==> config.mk <==
export PLATFORM = asap7
export DESIGN_NAME = regfile_scb
export DESIGN_NICKNAME = d
export VERILOG_FILES = /design/src/rtl/regfile_scb.sv
export SDC_FILE = /design/constraint.sdc
export NUM_CORES = 2
export LEC_CHECK = 0
export ABC_AREA = 1
export BUFFER_PORTS_ARGS = -buffer_cell BUFx2_ASAP7_75t_R
export CAP_MARGIN = 20
export CORE_MARGIN = 1.5
export CORE_UTILIZATION = 40
export CORNER = TC
export DETAILED_ROUTE_END_ITERATION = 10
export PLACE_DENSITY_LB_ADDON = 0.15
export SKIP_LAST_GASP = 1
export SLEW_MARGIN = 20
export SYNTH_ARGS = -nofsm -noshare
export SYNTH_HDL_FRONTEND = slang
export SYNTH_SLANG_ARGS = --single-unit
==> constraint.sdc <==
# times in ps, capacitances in fF
create_clock -name i_clk -period 3570 [get_ports i_clk]
set_input_delay 178.5 -clock i_clk [delete_from_list [all_inputs] [get_ports i_clk]]
set_output_delay 178.5 -clock i_clk [all_outputs]
set_load 1 [all_outputs]
==> src/rtl/regfile_scb.sv <==
// ============================================================================
// Module      : regfile_scb
// Description : Parametrised integer register file with a per-register busy
//               scoreboard, a valid/ready issue port, a flush input and a
//               multi-cycle clear sequencer. Register 0 reads as zero.
//               Optional write-to-read forwarding: REGFILE_SCB_BYPASS_EN.
// Revision    : 1.0 - initial release
// ============================================================================
`default_nettype none

module regfile_scb #(
    parameter  int XLEN = 32,
    parameter  int NREG = 32,
    parameter  int NRD  = 2,
    localparam int AW   = $clog2(NREG)
) (
    input  logic                 i_clk,
    input  logic                 i_reset,
    input  logic [NRD*AW-1:0]    i_rs_addr,
    output logic [NRD*XLEN-1:0]  o_rs_data,
    output logic [NRD-1:0]       o_rs_busy,
    input  logic [AW-1:0]        i_rd_addr,
    input  logic [XLEN-1:0]      i_rd_data,
    input  logic                 i_rd_wren,
    input  logic                 i_iss_valid,
    input  logic [AW-1:0]        i_iss_rd,
    output logic                 o_iss_ready,
    input  logic                 i_flush,
    input  logic                 i_clear,
    output logic                 o_clear_busy
);

    localparam logic [0:0]    c_ST_IDLE  = 1'b0;
    localparam logic [0:0]    c_ST_CLEAR = 1'b1;
    localparam logic [AW-1:0] c_LAST_IDX = AW'(NREG - 1);

    logic [0:0]      r_state;
    logic [0:0]      w_state_nxt;
    logic [AW-1:0]   r_clr_idx;
    logic [AW-1:0]   w_clr_idx_nxt;

    logic            w_idle;
    logic            w_clr_start;
    logic            w_wr_en;
    logic            w_iss_ready;
    logic            w_iss_acc;
    logic            w_busy_clr_all;

    logic [XLEN-1:0] w_rf [NREG];
    logic [NREG-1:0] w_busy;

    assign w_idle         = (r_state == c_ST_IDLE);
    assign w_clr_start    = w_idle && i_clear;
    // Writeback is only honoured while idle; x0 writes are dropped here
    assign w_wr_en        = i_rd_wren && w_idle && (i_rd_addr != '0);
    // A writeback to the same register in this cycle frees it for reissue
    assign w_iss_ready    = w_idle && !i_clear &&
                            ((i_iss_rd == '0) || !w_busy[i_iss_rd] ||
                             (w_wr_en && (i_rd_addr == i_iss_rd)));
    assign w_iss_acc      = i_iss_valid && w_iss_ready && (i_iss_rd != '0);
    assign w_busy_clr_all = i_flush || w_clr_start;

    assign o_iss_ready    = w_iss_ready;
    assign o_clear_busy   = (r_state == c_ST_CLEAR);

    // Sequencer state and clear index register
    always_ff @(posedge i_clk or posedge i_reset) begin
        if (i_reset) begin
            r_state   <= c_ST_IDLE;
            r_clr_idx <= '0;
        end else begin
            r_state   <= w_state_nxt;
            r_clr_idx <= w_clr_idx_nxt;
        end
    end

    // Sequencer next state: walk indices 1..NREG-1, then return to idle
    always_comb begin
        w_state_nxt   = r_state;
        w_clr_idx_nxt = r_clr_idx;
        case (r_state)
            c_ST_IDLE: begin
                if (i_clear) begin
                    w_state_nxt   = c_ST_CLEAR;
                    w_clr_idx_nxt = AW'(1);
                end
            end
            c_ST_CLEAR: begin
                if (r_clr_idx == c_LAST_IDX) begin
                    w_state_nxt   = c_ST_IDLE;
                    w_clr_idx_nxt = '0;
                end else begin
                    w_clr_idx_nxt = r_clr_idx + AW'(1);
                end
            end
            default: begin
                w_state_nxt   = c_ST_IDLE;
                w_clr_idx_nxt = '0;
            end
        endcase
    end

    assign w_rf[0]   = '0;
    assign w_busy[0] = 1'b0;

    genvar gi;
    generate
        for (gi = 1; gi < NREG; gi++) begin : g_reg
            localparam logic [AW-1:0] c_IDX = AW'(gi);
            logic [XLEN-1:0] r_data;
            logic            r_busy;

            // Data: writeback while idle, zeroed when the sequencer reaches it
            always_ff @(posedge i_clk or posedge i_reset) begin
                if (i_reset) begin
                    r_data <= '0;
                end else if (w_wr_en && (i_rd_addr == c_IDX)) begin
                    r_data <= i_rd_data;
                end else if (!w_idle && (r_clr_idx == c_IDX)) begin
                    r_data <= '0;
                end
            end

            // Busy: flush/clear-start beats issue-set, which beats writeback-clear
            always_ff @(posedge i_clk or posedge i_reset) begin
                if (i_reset) begin
                    r_busy <= 1'b0;
                end else if (w_busy_clr_all) begin
                    r_busy <= 1'b0;
                end else if (w_iss_acc && (i_iss_rd == c_IDX)) begin
                    r_busy <= 1'b1;
                end else if (w_wr_en && (i_rd_addr == c_IDX)) begin
                    r_busy <= 1'b0;
                end
            end

            assign w_rf[gi]   = r_data;
            assign w_busy[gi] = r_busy;
        end
    endgenerate

    genvar gk;
    generate
        for (gk = 0; gk < NRD; gk++) begin : g_rd
            logic [AW-1:0] w_addr;
            assign w_addr = i_rs_addr[gk*AW +: AW];
`ifdef REGFILE_SCB_BYPASS_EN
            // Forward the in-flight writeback to a matching read port
            logic w_fwd;
            assign w_fwd = w_wr_en && (i_rd_addr == w_addr);
            assign o_rs_data[gk*XLEN +: XLEN] = w_fwd ? i_rd_data : w_rf[w_addr];
            assign o_rs_busy[gk] = w_fwd ? (w_iss_acc && (i_iss_rd == w_addr))
                                         : w_busy[w_addr];
`else
            assign o_rs_data[gk*XLEN +: XLEN] = w_rf[w_addr];
            assign o_rs_busy[gk]              = w_busy[w_addr];
`endif
        end
    endgenerate

endmodule

`default_nettype wire

==> asap7_excerpts/config.mk <==
# Excerpt of asap7/config.mk
# The design's config.mk overrides what is set with ?=.
export DONT_USE_CELLS          = *x1p*_ASAP7* *xp*_ASAP7*
export DONT_USE_CELLS          += SDF* ICG*
export MIN_ROUTING_LAYER       ?= M2
export MIN_CLK_ROUTING_LAYER   ?= M4
export MAX_ROUTING_LAYER       ?= M7
==> asap7_excerpts/tech.lef <==
# Excerpt of asap7/lef/asap7_tech_1x_201209.lef
LAYER M1
  TYPE ROUTING ;
  DIRECTION VERTICAL ;
  PITCH 0.036 ;
  WIDTH 0.018 ;
END M1
LAYER M2
  TYPE ROUTING ;
  DIRECTION HORIZONTAL ;
  WIDTH 0.018 ;
  PITCH 0.045 0.036 ;
END M2
LAYER M3
  TYPE ROUTING ;
  DIRECTION VERTICAL ;
  PITCH 0.036 ;
  WIDTH 0.018 ;
END M3
LAYER M4
  TYPE ROUTING ;
  DIRECTION HORIZONTAL ;
  PITCH 0.048 ;
  WIDTH 0.024 ;
END M4
LAYER M5
  TYPE ROUTING ;
  DIRECTION VERTICAL ;
  PITCH 0.048 ;
  WIDTH 0.024 ;
END M5
LAYER M6
  TYPE ROUTING ;
  DIRECTION HORIZONTAL ;
  PITCH 0.064 ;
  WIDTH 0.032 ;
END M6
LAYER M7
  TYPE ROUTING ;
  DIRECTION VERTICAL ;
  PITCH 0.064 ;
  WIDTH 0.032 ;
  TYPE ROUTING ;
  DIRECTION VERTICAL ;
END M7
# Excerpt of asap7/lef/asap7sc7p5t_28_R_1x_220121a.lef
SITE asap7sc7p5t
  CLASS CORE ;
  SIZE 0.054 BY 0.270 ;
END asap7sc7p5t
==> asap7_excerpts/setRC.tcl <==
# Excerpt of asap7/setRC.tcl
# Resistance in kohm and capacitance in fF, per um of wire. Final timing uses extracted values instead.
set_layer_rc -layer M2 -resistance 4.62311E-02 -capacitance 1.84542E-01
set_layer_rc -layer M3 -resistance 3.63251E-02 -capacitance 1.53955E-01
set_layer_rc -layer M4 -resistance 2.03083E-02 -capacitance 1.89434E-01
set_layer_rc -layer M5 -resistance 1.93005E-02 -capacitance 1.71593E-01
set_layer_rc -layer M6 -resistance 1.18619E-02 -capacitance 1.76146E-01
set_layer_rc -layer M7 -resistance 1.25311E-02 -capacitance 1.47030E-01
set_wire_rc -signal -resistance 3.23151E-02 -capacitance 1.73323E-01
set_wire_rc -clock -resistance 5.13971E-02 -capacitance 1.44549E-01
==> asap7_excerpts/cells.lib <==
/* Excerpt of the cell library that the flow read, with its values unchanged. Cells: for some kinds
   of gate, the type with the most total area after synthesis. It also covers part of the worst
   setup path after layout. Some of that path's arcs have their delay table, in full. Further tables
   are examples, with their first few index points only. Units and nominal conditions, the same in
   each file, are given once. Other cells, attributes and tables are omitted. */
/* asap7/lib/NLDM/asap7sc7p5t_AO_RVT_TT_nldm_211120.lib.gz */
library (asap7sc7p5t_AO_RVT_TT_nldm_211120) {
  delay_model : table_lookup;
  capacitive_load_unit (1,ff);
  leakage_power_unit : "1pW";
  time_unit : "1ps";
  voltage_unit : "1V";
  input_threshold_pct_fall : 50;
  input_threshold_pct_rise : 50;
  nom_temperature : 25;
  nom_voltage : 0.7;
  output_threshold_pct_fall : 50;
  output_threshold_pct_rise : 50;
  slew_lower_threshold_pct_fall : 10;
  slew_lower_threshold_pct_rise : 10;
  slew_upper_threshold_pct_fall : 90;
  slew_upper_threshold_pct_rise : 90;
  operating_conditions (PVT_0P7V_25C) {
    process : 1;
    temperature : 25;
    voltage : 0.7;
  }
  power_lut_template (power_template_7x7_x1) {
    variable_1 : input_transition_time;
    variable_2 : total_output_net_capacitance;
  }
  cell (AO32x1_ASAP7_75t_R) {
    area : 0.11664;
    leakage_power () {
      value : 118.948;
    }
    pin (Y) {
      direction : output;
      function : "(A1 * A2 * A3) + (B1 * B2)";
      max_capacitance : 46.08;
      internal_power () {
        related_pin : "B2";
        when : "(!A1 * !A2 * !A3 * B1)";
        rise_power (power_template_7x7_x1) {
          index_1 ("5, 10");
          index_2 ("0.72, 1.44, 2.88");
          values ( \
            "0.102733, 0.106459, 0.110298", \
            "0.100209, 0.103892, 0.107828" \
          );
        }
      }
    }
    pin (A1) {
      direction : input;
      capacitance : 0.502399;
    }
    pin (A2) {
      direction : input;
      capacitance : 0.416872;
    }
    pin (A3) {
      direction : input;
      capacitance : 0.465327;
    }
    pin (B1) {
      direction : input;
      capacitance : 0.443051;
    }
    pin (B2) {
      direction : input;
      capacitance : 0.401133;
    }
  }
}
/* asap7/lib/NLDM/asap7sc7p5t_INVBUF_RVT_TT_nldm_220122.lib.gz */
library (asap7sc7p5t_INVBUF_RVT_TT_nldm_211120) {
  lu_table_template (delay_template_7x7_x1) {
    variable_1 : input_net_transition;
    variable_2 : total_output_net_capacitance;
  }
  cell (INVx11_ASAP7_75t_R) {
    area : 0.18954;
    pin (Y) {
      direction : output;
      function : "!A";
      max_capacitance : 368.64;
      timing () {
        related_pin : "A";
        timing_sense : negative_unate;
        timing_type : combinational;
        cell_fall (delay_template_7x7_x1) {
          index_1 ("5, 10, 20, 40, 80, 160, 320");
          index_2 ("5.76, 11.52, 23.04, 46.08, 92.16, 184.32, 368.64");
          values ( \
            "5.6881, 7.49841, 11.0851, 18.1787, 32.2845, 60.5388, 117.032", \
            "7.12822, 9.21762, 12.8783, 19.9134, 34.0099, 62.2206, 118.781", \
            "9.15879, 11.9788, 16.2305, 23.4386, 37.704, 65.9007, 122.312", \
            "11.8262, 15.628, 21.5337, 30.3719, 44.6302, 72.6715, 129.294", \
            "15.1239, 20.4676, 28.4725, 40.4175, 58.3574, 87.1326, 143.57", \
            "19.1613, 26.5827, 37.7451, 54.1559, 78.6057, 114.146, 172.153", \
            "23.9564, 33.9738, 49.1077, 72.0273, 105.594, 154.475, 226.503" \
          );
        }
      }
    }
    pin (A) {
      direction : input;
      capacitance : 6.33283;
    }
  }
}
/* asap7/lib/NLDM/asap7sc7p5t_OA_RVT_TT_nldm_211120.lib.gz */
library (asap7sc7p5t_OA_RVT_TT_nldm_211120) {
  lu_table_template (delay_template_7x7_x1) {
    variable_1 : input_net_transition;
    variable_2 : total_output_net_capacitance;
  }
  cell (OA211x2_ASAP7_75t_R) {
    area : 0.11664;
    pin (Y) {
      direction : output;
      function : "(A1 * B * C) + (A2 * B * C)";
      max_capacitance : 92.16;
      timing () {
        related_pin : "A2";
        timing_sense : positive_unate;
        timing_type : combinational;
        cell_fall (delay_template_7x7_x1) {
          index_1 ("5, 10, 20, 40, 80, 160, 320");
          index_2 ("1.44, 2.88, 5.76, 11.52, 23.04, 46.08, 92.16");
          values ( \
            "31.5578, 35.5282, 41.8861, 52.5695, 72.0952, 109.872, 184.95", \
            "32.887, 36.8456, 43.1907, 53.945, 73.4635, 111.245, 186.321", \
            "35.7935, 39.7477, 46.1009, 56.8596, 76.3913, 114.163, 189.254", \
            "42.454, 46.3592, 52.7151, 63.1819, 82.8913, 120.75, 195.743", \
            "53.2941, 57.3994, 63.9327, 74.7721, 94.315, 132.015, 206.982", \
            "68.507, 72.948, 79.8174, 90.9587, 110.754, 148.618, 223.711", \
            "90.3945, 95.163, 102.684, 114.278, 134.36, 172.45, 247.637" \
          );
        }
      }
    }
    pin (A1) {
      direction : input;
      capacitance : 0.488092;
    }
    pin (A2) {
      direction : input;
      capacitance : 0.516908;
    }
    pin (B) {
      direction : input;
      capacitance : 0.393812;
    }
    pin (C) {
      direction : input;
      capacitance : 0.404454;
    }
  }
}
/* asap7/lib/NLDM/asap7sc7p5t_SEQ_RVT_TT_nldm_220123.lib */
library (asap7sc7p5t_SEQ_RVT_TT_nldm_220123) {
  power_lut_template (passive_power_template_7x1) {
    variable_1 : input_transition_time;
  }
  cell (DFFASRHQNx1_ASAP7_75t_R) {
    area : 0.37908;
    leakage_power () {
      value : 288.555;
    }
    pin (QN) {
      direction : output;
      function : "IQN";
      max_capacitance : 46.08;
    }
    pin (CLK) {
      direction : input;
      capacitance : 0.462899;
      internal_power () {
        when : "(!D * !RESETN * !SETN * !QN)";
        rise_power (passive_power_template_7x1) {
          index_1 ("5, 10, 20");
          values ( \
            "0.267014, 0.264108, 0.259228" \
          );
        }
      }
    }
    pin (D) {
      direction : input;
      capacitance : 0.561679;
    }
    pin (RESETN) {
      direction : input;
      capacitance : 0.73979;
    }
    pin (SETN) {
      direction : input;
      capacitance : 1.07945;
    }
    ff (IQN,IQNN) {
      clear : "!SETN";
      clocked_on : "CLK";
      next_state : "!D";
      preset : "!RESETN";
    }
  }
}
/* asap7/lib/NLDM/asap7sc7p5t_SIMPLE_RVT_TT_nldm_211120.lib.gz */
library (asap7sc7p5t_SIMPLE_RVT_TT_nldm_211120) {
  cell (NAND2x1_ASAP7_75t_R) {
    area : 0.08748;
    leakage_power () {
      value : 91.2355;
    }
    pin (Y) {
      direction : output;
      function : "(!A) + (!B)";
      max_capacitance : 46.08;
    }
    pin (A) {
      direction : input;
      capacitance : 0.990183;
    }
    pin (B) {
      direction : input;
      capacitance : 0.990331;
    }
  }
}
* Word level (Yosys, flattened, before mapping)
Cells that the tools add are included.
Word-level totals: flip-flop bits (word level) 1029, input port bits 58, output and inout port bits 68, word-level logic and storage cells 512
Operators by class: add/subtract/negate cells 1, $lt $le $gt $ge 5, equality and inequality tests 95, mux-type cells 173, bitwise logic cells 3, reduce and logical (&&, ||, !) cells 171
Operator list (number):
- 2-to-1 mux 32 bit | 66
- binary-select mux 32 bit (select 5 bit) | 2
- == test 5 bit (second input constant) | 48
- == test 5 x 4 -> 1 bit (second input constant) | 24
- logical AND 1 bit | 101
- 2-to-1 mux 1 bit | 98
- nonzero test 3 bit | 31
- nonzero test 2 bit | 31
- == test 5 x 3 -> 1 bit (second input constant) | 12
- == test 5 x 2 -> 1 bit (second input constant) | 6
- < comparator 5 x 6 -> 1 bit (second input constant) | 3
- binary-select mux 1 bit (select 5 bit) | 3
- == test 5 x 1 -> 1 bit (second input constant) | 3
- greater-or-equal comparator 6 bit (second input constant) | 2
- inverter 5 -> 6 bit | 2
- 2-to-1 mux 5 bit | 2
- one-hot mux 5 bit (2 select lines) | 1
- nonzero test 5 bit | 2
- adder 5 x 1 -> 5 bit (second input constant) | 1
- == test 5 bit | 1
- zero test 5 bit | 1
- logical OR 1 bit | 3
- zero test 1 bit | 2
- != test 2 bit (second input constant) | 1
- other kinds (2) | 2

* Depth between registers and ports, before layout
depth after elaboration 11, mapped depth 13, gate-level depth less buffers 10

* Least setup slack after synthesis
No wires, ideal clock.
path type input-to-output, start input i_rs_addr[0], end output o_rs_data[29], arrival time 392.0 ps, required time 3391.5 ps, setup slack 2999.5 ps, stages 10, path buffers 3, cells stage by stage BUFx3 INVx3 BUFx2 BUFx2 NAND2x1 OAI21x1 AO221x1 AO21x1 AO21x1 OAI21x1
On the way: word-level cells in the longest chain between the ends 4
Ends and longest elaborated chain:
- start: declaration | RTL line 19 | input logic [NRD*AW-1:0] i_rs_addr,
- inverter 5 -> 6 bit (implied by the code) | RTL line 155 | assign o_rs_data[gk*XLEN +: XLEN] = w_rf[w_addr];
- binary-select mux 32 bit (select 5 bit) | RTL line 155
- 2-to-1 mux 32 bit (implied by the code) (2 in a row) | RTL line 155
- end: declaration | RTL line 20 | output logic [NRD*XLEN-1:0] o_rs_data,
Every way passes these cells. The select of a mux whose other input is x is not followed.

* Final worst setup path
start input i_rs_addr[0], end output o_rs_busy[0]
On the way: word-level cells in the longest chain between the ends 2
Ends and longest elaborated chain:
- binary-select mux 1 bit (select 5 bit) | RTL line 156 | assign o_rs_busy[gk] = w_busy[w_addr];
- 2-to-1 mux 1 bit (implied by the code) | RTL line 156
- end: declaration | RTL line 21 | output logic [NRD-1:0] o_rs_busy,
Every way passes these cells. The select of a mux whose other input is x is not followed.

* Use of the excerpt's cells after synthesis
Instances and area:
- DFFASRHQNx1 | number 1029, area of all instances 390.073 sq um
- AO32x1 | number 1060, area of all instances 123.638 sq um
- NAND2x1 | number 666, area of all instances 58.262 sq um
- OA211x2 | number 6, area of all instances 0.700 sq um
- INVx11 | number 1, area of all instances 0.190 sq um
- other types (36) | number 4540, area of all instances 383.221 sq um
- all cells | number 7302, area of all instances 956.084 sq um

* Cell delays on the worst setup path of the routed design
Loads are pin plus wire capacitance. Wire resistance can move a delay away from a plain table lookup.
Launch: path type input-to-output, input arrival 178.5 ps
Arcs:
- BUFx8 | pins A -> Y, edges rise -> rise, input wire delay 0.3 ps, slew at the input 0.9 ps, fanout 72, load 78.75 fF, cell delay 48.6 ps
- INVx11 | pins A -> Y, edges rise -> fall, input wire delay 20.1 ps, slew at the input 123.4 ps, fanout 80, load 84.98 fF, cell delay 49.5 ps
- BUFx10 | pins A -> Y, edges fall -> fall, input wire delay 18.2 ps, slew at the input 117.6 ps, fanout 16, load 18.89 fF, cell delay 55.4 ps
- BUFx24 | pins A -> Y, edges fall -> fall, input wire delay 4.0 ps, slew at the input 31.2 ps, fanout 51, load 54.90 fF, cell delay 35.0 ps
- BUFx24 | pins A -> Y, edges fall -> fall, input wire delay 22.8 ps, slew at the input 81.0 ps, fanout 55, load 57.50 fF, cell delay 50.3 ps
- BUFx6f | pins A -> Y, edges fall -> fall, input wire delay 35.9 ps, slew at the input 117.4 ps, fanout 87, load 89.78 fF, cell delay 57.6 ps
- OA211x2 | pins A2 -> Y, edges fall -> fall, input wire delay 62.0 ps, slew at the input 217.0 ps, fanout 1, load 0.65 fF, cell delay 73.8 ps
- AO21x1 | pins B -> Y, edges fall -> fall, input wire delay 0.1 ps, slew at the input 18.1 ps, fanout 1, load 1.06 fF, cell delay 25.5 ps
- NAND2x1 | pins B -> Y, edges fall -> rise, input wire delay 0.1 ps, slew at the input 15.7 ps, fanout 1, load 1.06 fF, cell delay 13.5 ps
- AOI21x1 | pins A2 -> Y, edges rise -> fall, input wire delay 0.1 ps, slew at the input 44.7 ps, fanout 1, load 1.06 fF, cell delay 15.7 ps
- OAI21x1 | pins A2 -> Y, edges fall -> rise, input wire delay 0.1 ps, slew at the input 43.5 ps, fanout 1, load 1.74 fF, cell delay 23.2 ps
- OAI21x1 | pins B -> Y, edges rise -> fall, input wire delay 0.3 ps, slew at the input 31.9 ps, fanout 1, load 2.38 fF, cell delay 20.8 ps
- BUFx2 | pins A -> Y, edges fall -> fall, input wire delay 0.6 ps, slew at the input 24.9 ps, fanout 1, load 1.27 fF, cell delay 25.0 ps
End of the path: arrival time 837.2 ps, required time 3391.5 ps, setup slack 2554.3 ps

==> run_results.csv <==
group,metric,value,unit
clocking,cts_setup_buffers,0,
logic_synthesis,synth_top_area_frac,0.408,
setup_path,cp_max_fo,87,
finish,antenna_cells,0,
logic_synthesis,synth_cell_types,41,
drt,via_count,83300,
logic_synthesis,avgSynthCellArea,0.131,µm²
floorplanning,ios,126,
drt,drt-m2-wl,11.9,mm
job,max-cap-violations,0,
setup_path,cp_cell_sequence,"BUFx8 -> INVx11 -> BUFx10 -> BUFx24 -> BUFx24 -> BUFx6f -> OA211x2 -> AO21x1 -> NAND2x1 -> AOI21x1 -> OAI21x1 -> OAI21x1 -> BUFx2",
setup_path,cp_slowest_stage_delay,74,ps
place,dp_hpwl,17.3,mm
timing,whs,64.1,ps
global_routing,grt_max_degree,124,
logic_synthesis,synth_area_leaders,"DFFASRHQNx1 (41%), AO32x1 (13%), AO21x1 (8.9%)",
drt,routed-wl-m4,5.55,mm
place,portBuffers,125,
floorplanning,die_area,2690,µm²
global_routing,overflow,0,
timing,skew,11.1,ps
logic_synthesis,synthFlopType,"DFFASRHQNx1",
clocking,cts_resized,0,
finish,n_fill_cell,11700,
timing,rsz0062_at_grt,"no",
setup_path,r2r_start,"o_clear_busy",
clocking,insertion_delay,102,ps
place,place.gp.congestion,0.573,
logic_synthesis,netlist_area,956,µm²
clocking,cts_tree,"built",
setup_path,slowest_stage,"OA211x2",
timing,hold_viol,0,
setup_path,cp-startpoint,"i_rs_addr[0]",
finish,nets,7845,
pwr,peakVddDrop,0.588,mV
finish,fin_cells,8284,
logic_synthesis,yosys_warnings,1,
logic_synthesis,async_flop_share,1.00,
logic_synthesis,ys_seq_area_frac,0.408,
timing,slew_headroom,-0.223,
clocking,cts_max_level,2,
drt,antenna_left,0,
drt,drt_iter0_markers,2727,
global_routing,grt_usage,0.152,
clocking,ctsLongestPathBuffers,3,
drt,first_pass_iters,7,
finish,area_delta_synth_final,5.59,%
setup_path,timing.critical_path.buf_inv,7,
outcome,status,"finished, violations left",
clocking,cts_buffers,59,
timing,finalMaxSlewViolations,69,
floorplanning,die_w,51.9,µm
finish,utilization,0.425,
place,dp.cells,8162,
setup_path,crit_arrival,837,ps
setup_path,crit_end,"o_rs_busy[0]",
clocking,hold_buffers,0,
logic_synthesis,netlist_top_cells_count,"AO32x1 (1060), INVx1 (1035), DFFASRHQNx1 (1029), AO21x1 (974), BUFx2 (799)",
clocking,clkTransAtPathRegs,17,ps
outcome,violations,"max-slew violations",
timing,timing.final.crit_share,0.285,
setup_path,worstSetupEndpointType,"primary output",
timing,tns,0,ps
finish,multi_input_area,453,µm²
timing,max_freq,0.985,GHz
drt,wl,36.1,mm
setup_path,startpoint_type,"input pin",
logic_synthesis,yosysMostFrequentCell,"AO32x1",
pwr,powerDensity,903,nW/µm²
timing,tightest_slew,391,ps
drt,wl_m3,17.7,mm
drt,drc_errors,0,
finish,drive_gt1_frac,0.124,
drt,wl_per_cell,4.35,µm
setup_path,path_class,"in2out",
drt,routed_via_density,10.1,
pwr,leakage,677,nW
logic_synthesis,yosys_register_bits,1029,
timing,setup_violations,0,
floorplanning,num_rows,180,
global_routing,grt_pass1_vias,68000,
timing,fin_crit,1016,ps
setup_path,crit_required,3392,ps
clocking,root_buffer,"BUFx16f",
setup_path,r2r-end,"g_reg[6].r_data[3]",
logic_synthesis,synth_cells,7302,
global_routing,grt_pass1_wl,49.0,mm
finish,seq_area,390,µm²
floorplanning,die_height,51.9,µm
worst_hold_path,hold_path_class,"reg2reg",
setup_path,ff2ff_path_depth,8,
setup_path,regToRegSetupSlack,2922,ps
floorplanning,core,2380,µm²
clocking,cts.sink_count,1029,
setup_path,cp.depth,13,
setup_path,critical_path.top_delay_family,"buffers and inverters",
logic_synthesis,yosysTopAreaCell,"DFFASRHQNx1",
floorplanning,initial_utilization,0.403,
[area by class of cell]
class	instances	share of cell area
tie cells	1029	0.0446
repair buffers	272	0.0301
clock buffers	89	0.0298
well taps	451	0.0130
inverters	1043	0.0461
flip-flops and latches	1029	0.386
multi-input cells	4353	0.449
clock inverters	18	0.00142
[logic make-up (layout without fill, tap and decap cells)]
kind of cell	Yosys count	after routing	synth area share
flip-flops	1029	1029	0.408
buffers and inverters	1919	1422	0.118
AND/OR/NAND/NOR	1135	1135	0.108
AO/OA/AOI/OAI	3213	3213	0.364
other	1	1029	0.0000457
XOR/XNOR	5	5	0.000839
[per-stage QoR]
step | power [mW] | setup WS, ps | cell area [µm²]
after detailed placement | 0.589 | 2624 | 973
after global placement | 0.586 | 2637 | 972
final | 0.912 | 2554 | 1010
after CTS | 0.903 | 2624 | 1000
after global routing | 0.933 | 2544 | 1010
after floorplan | 0.540 | 499 | 1000
[report_power, final]
group,internal [mW],leakage (nW),switching [mW]
Sequential,0.278,146,0.0333
Clock,0.188,49.5,0.132
Combinational,0.102,482,0.178
[per-layer routing]
layer,GRT usage,up-vias,part of all wire
M1,-,26100,-
M2,0.352,48300,0.33
M3,0.318,8439,0.49
M4,0.0487,552,0.15
M5,0.0219,10,0.022
M6,0,2,0.000055
M7,0,-,0.000083
[registers in the layout (all words and copies together) (netlist names)]
signal / count
r_clr_idx: 5
g.r_data: 992
o_clear_busy: 1
g.r_busy: 31
[cell usage in the layout, fill, tap and decap left out, types with 65 or more instances in the layout]
| cell | n |
|---|---|
| AND3x1 | 140 |
| AO21x1 | 974 |
| AO221x1 | 252 |
| AO32x1 | 1060 |
| BUFx2 | 128 |
| BUFx24 | 65 |
| BUFx3 | 84 |
| DFFASRHQNx1 | 1029 |
| INVx1 | 1026 |
| NAND2x1 | 666 |
| NOR2x1 | 252 |
| OA21x2 | 477 |
| OAI21x1 | 323 |
| TIEHIx1 | 1029 |
[how the worst min path moves through the flow]
stage / cells after the start / endpoint / startpoint
floorplan: 1 / r_clr_idx[4] / r_clr_idx[4]
global placement: 1 / r_clr_idx[4] / r_clr_idx[4]
detailed placement: 1 / r_clr_idx[4] / r_clr_idx[4]
CTS: 1 / r_clr_idx[4] / r_clr_idx[4]
global route: 1 / r_clr_idx[4] / r_clr_idx[4]
finish: 1 / r_clr_idx[4] / r_clr_idx[4]
(Power assumes the default switching activity.)
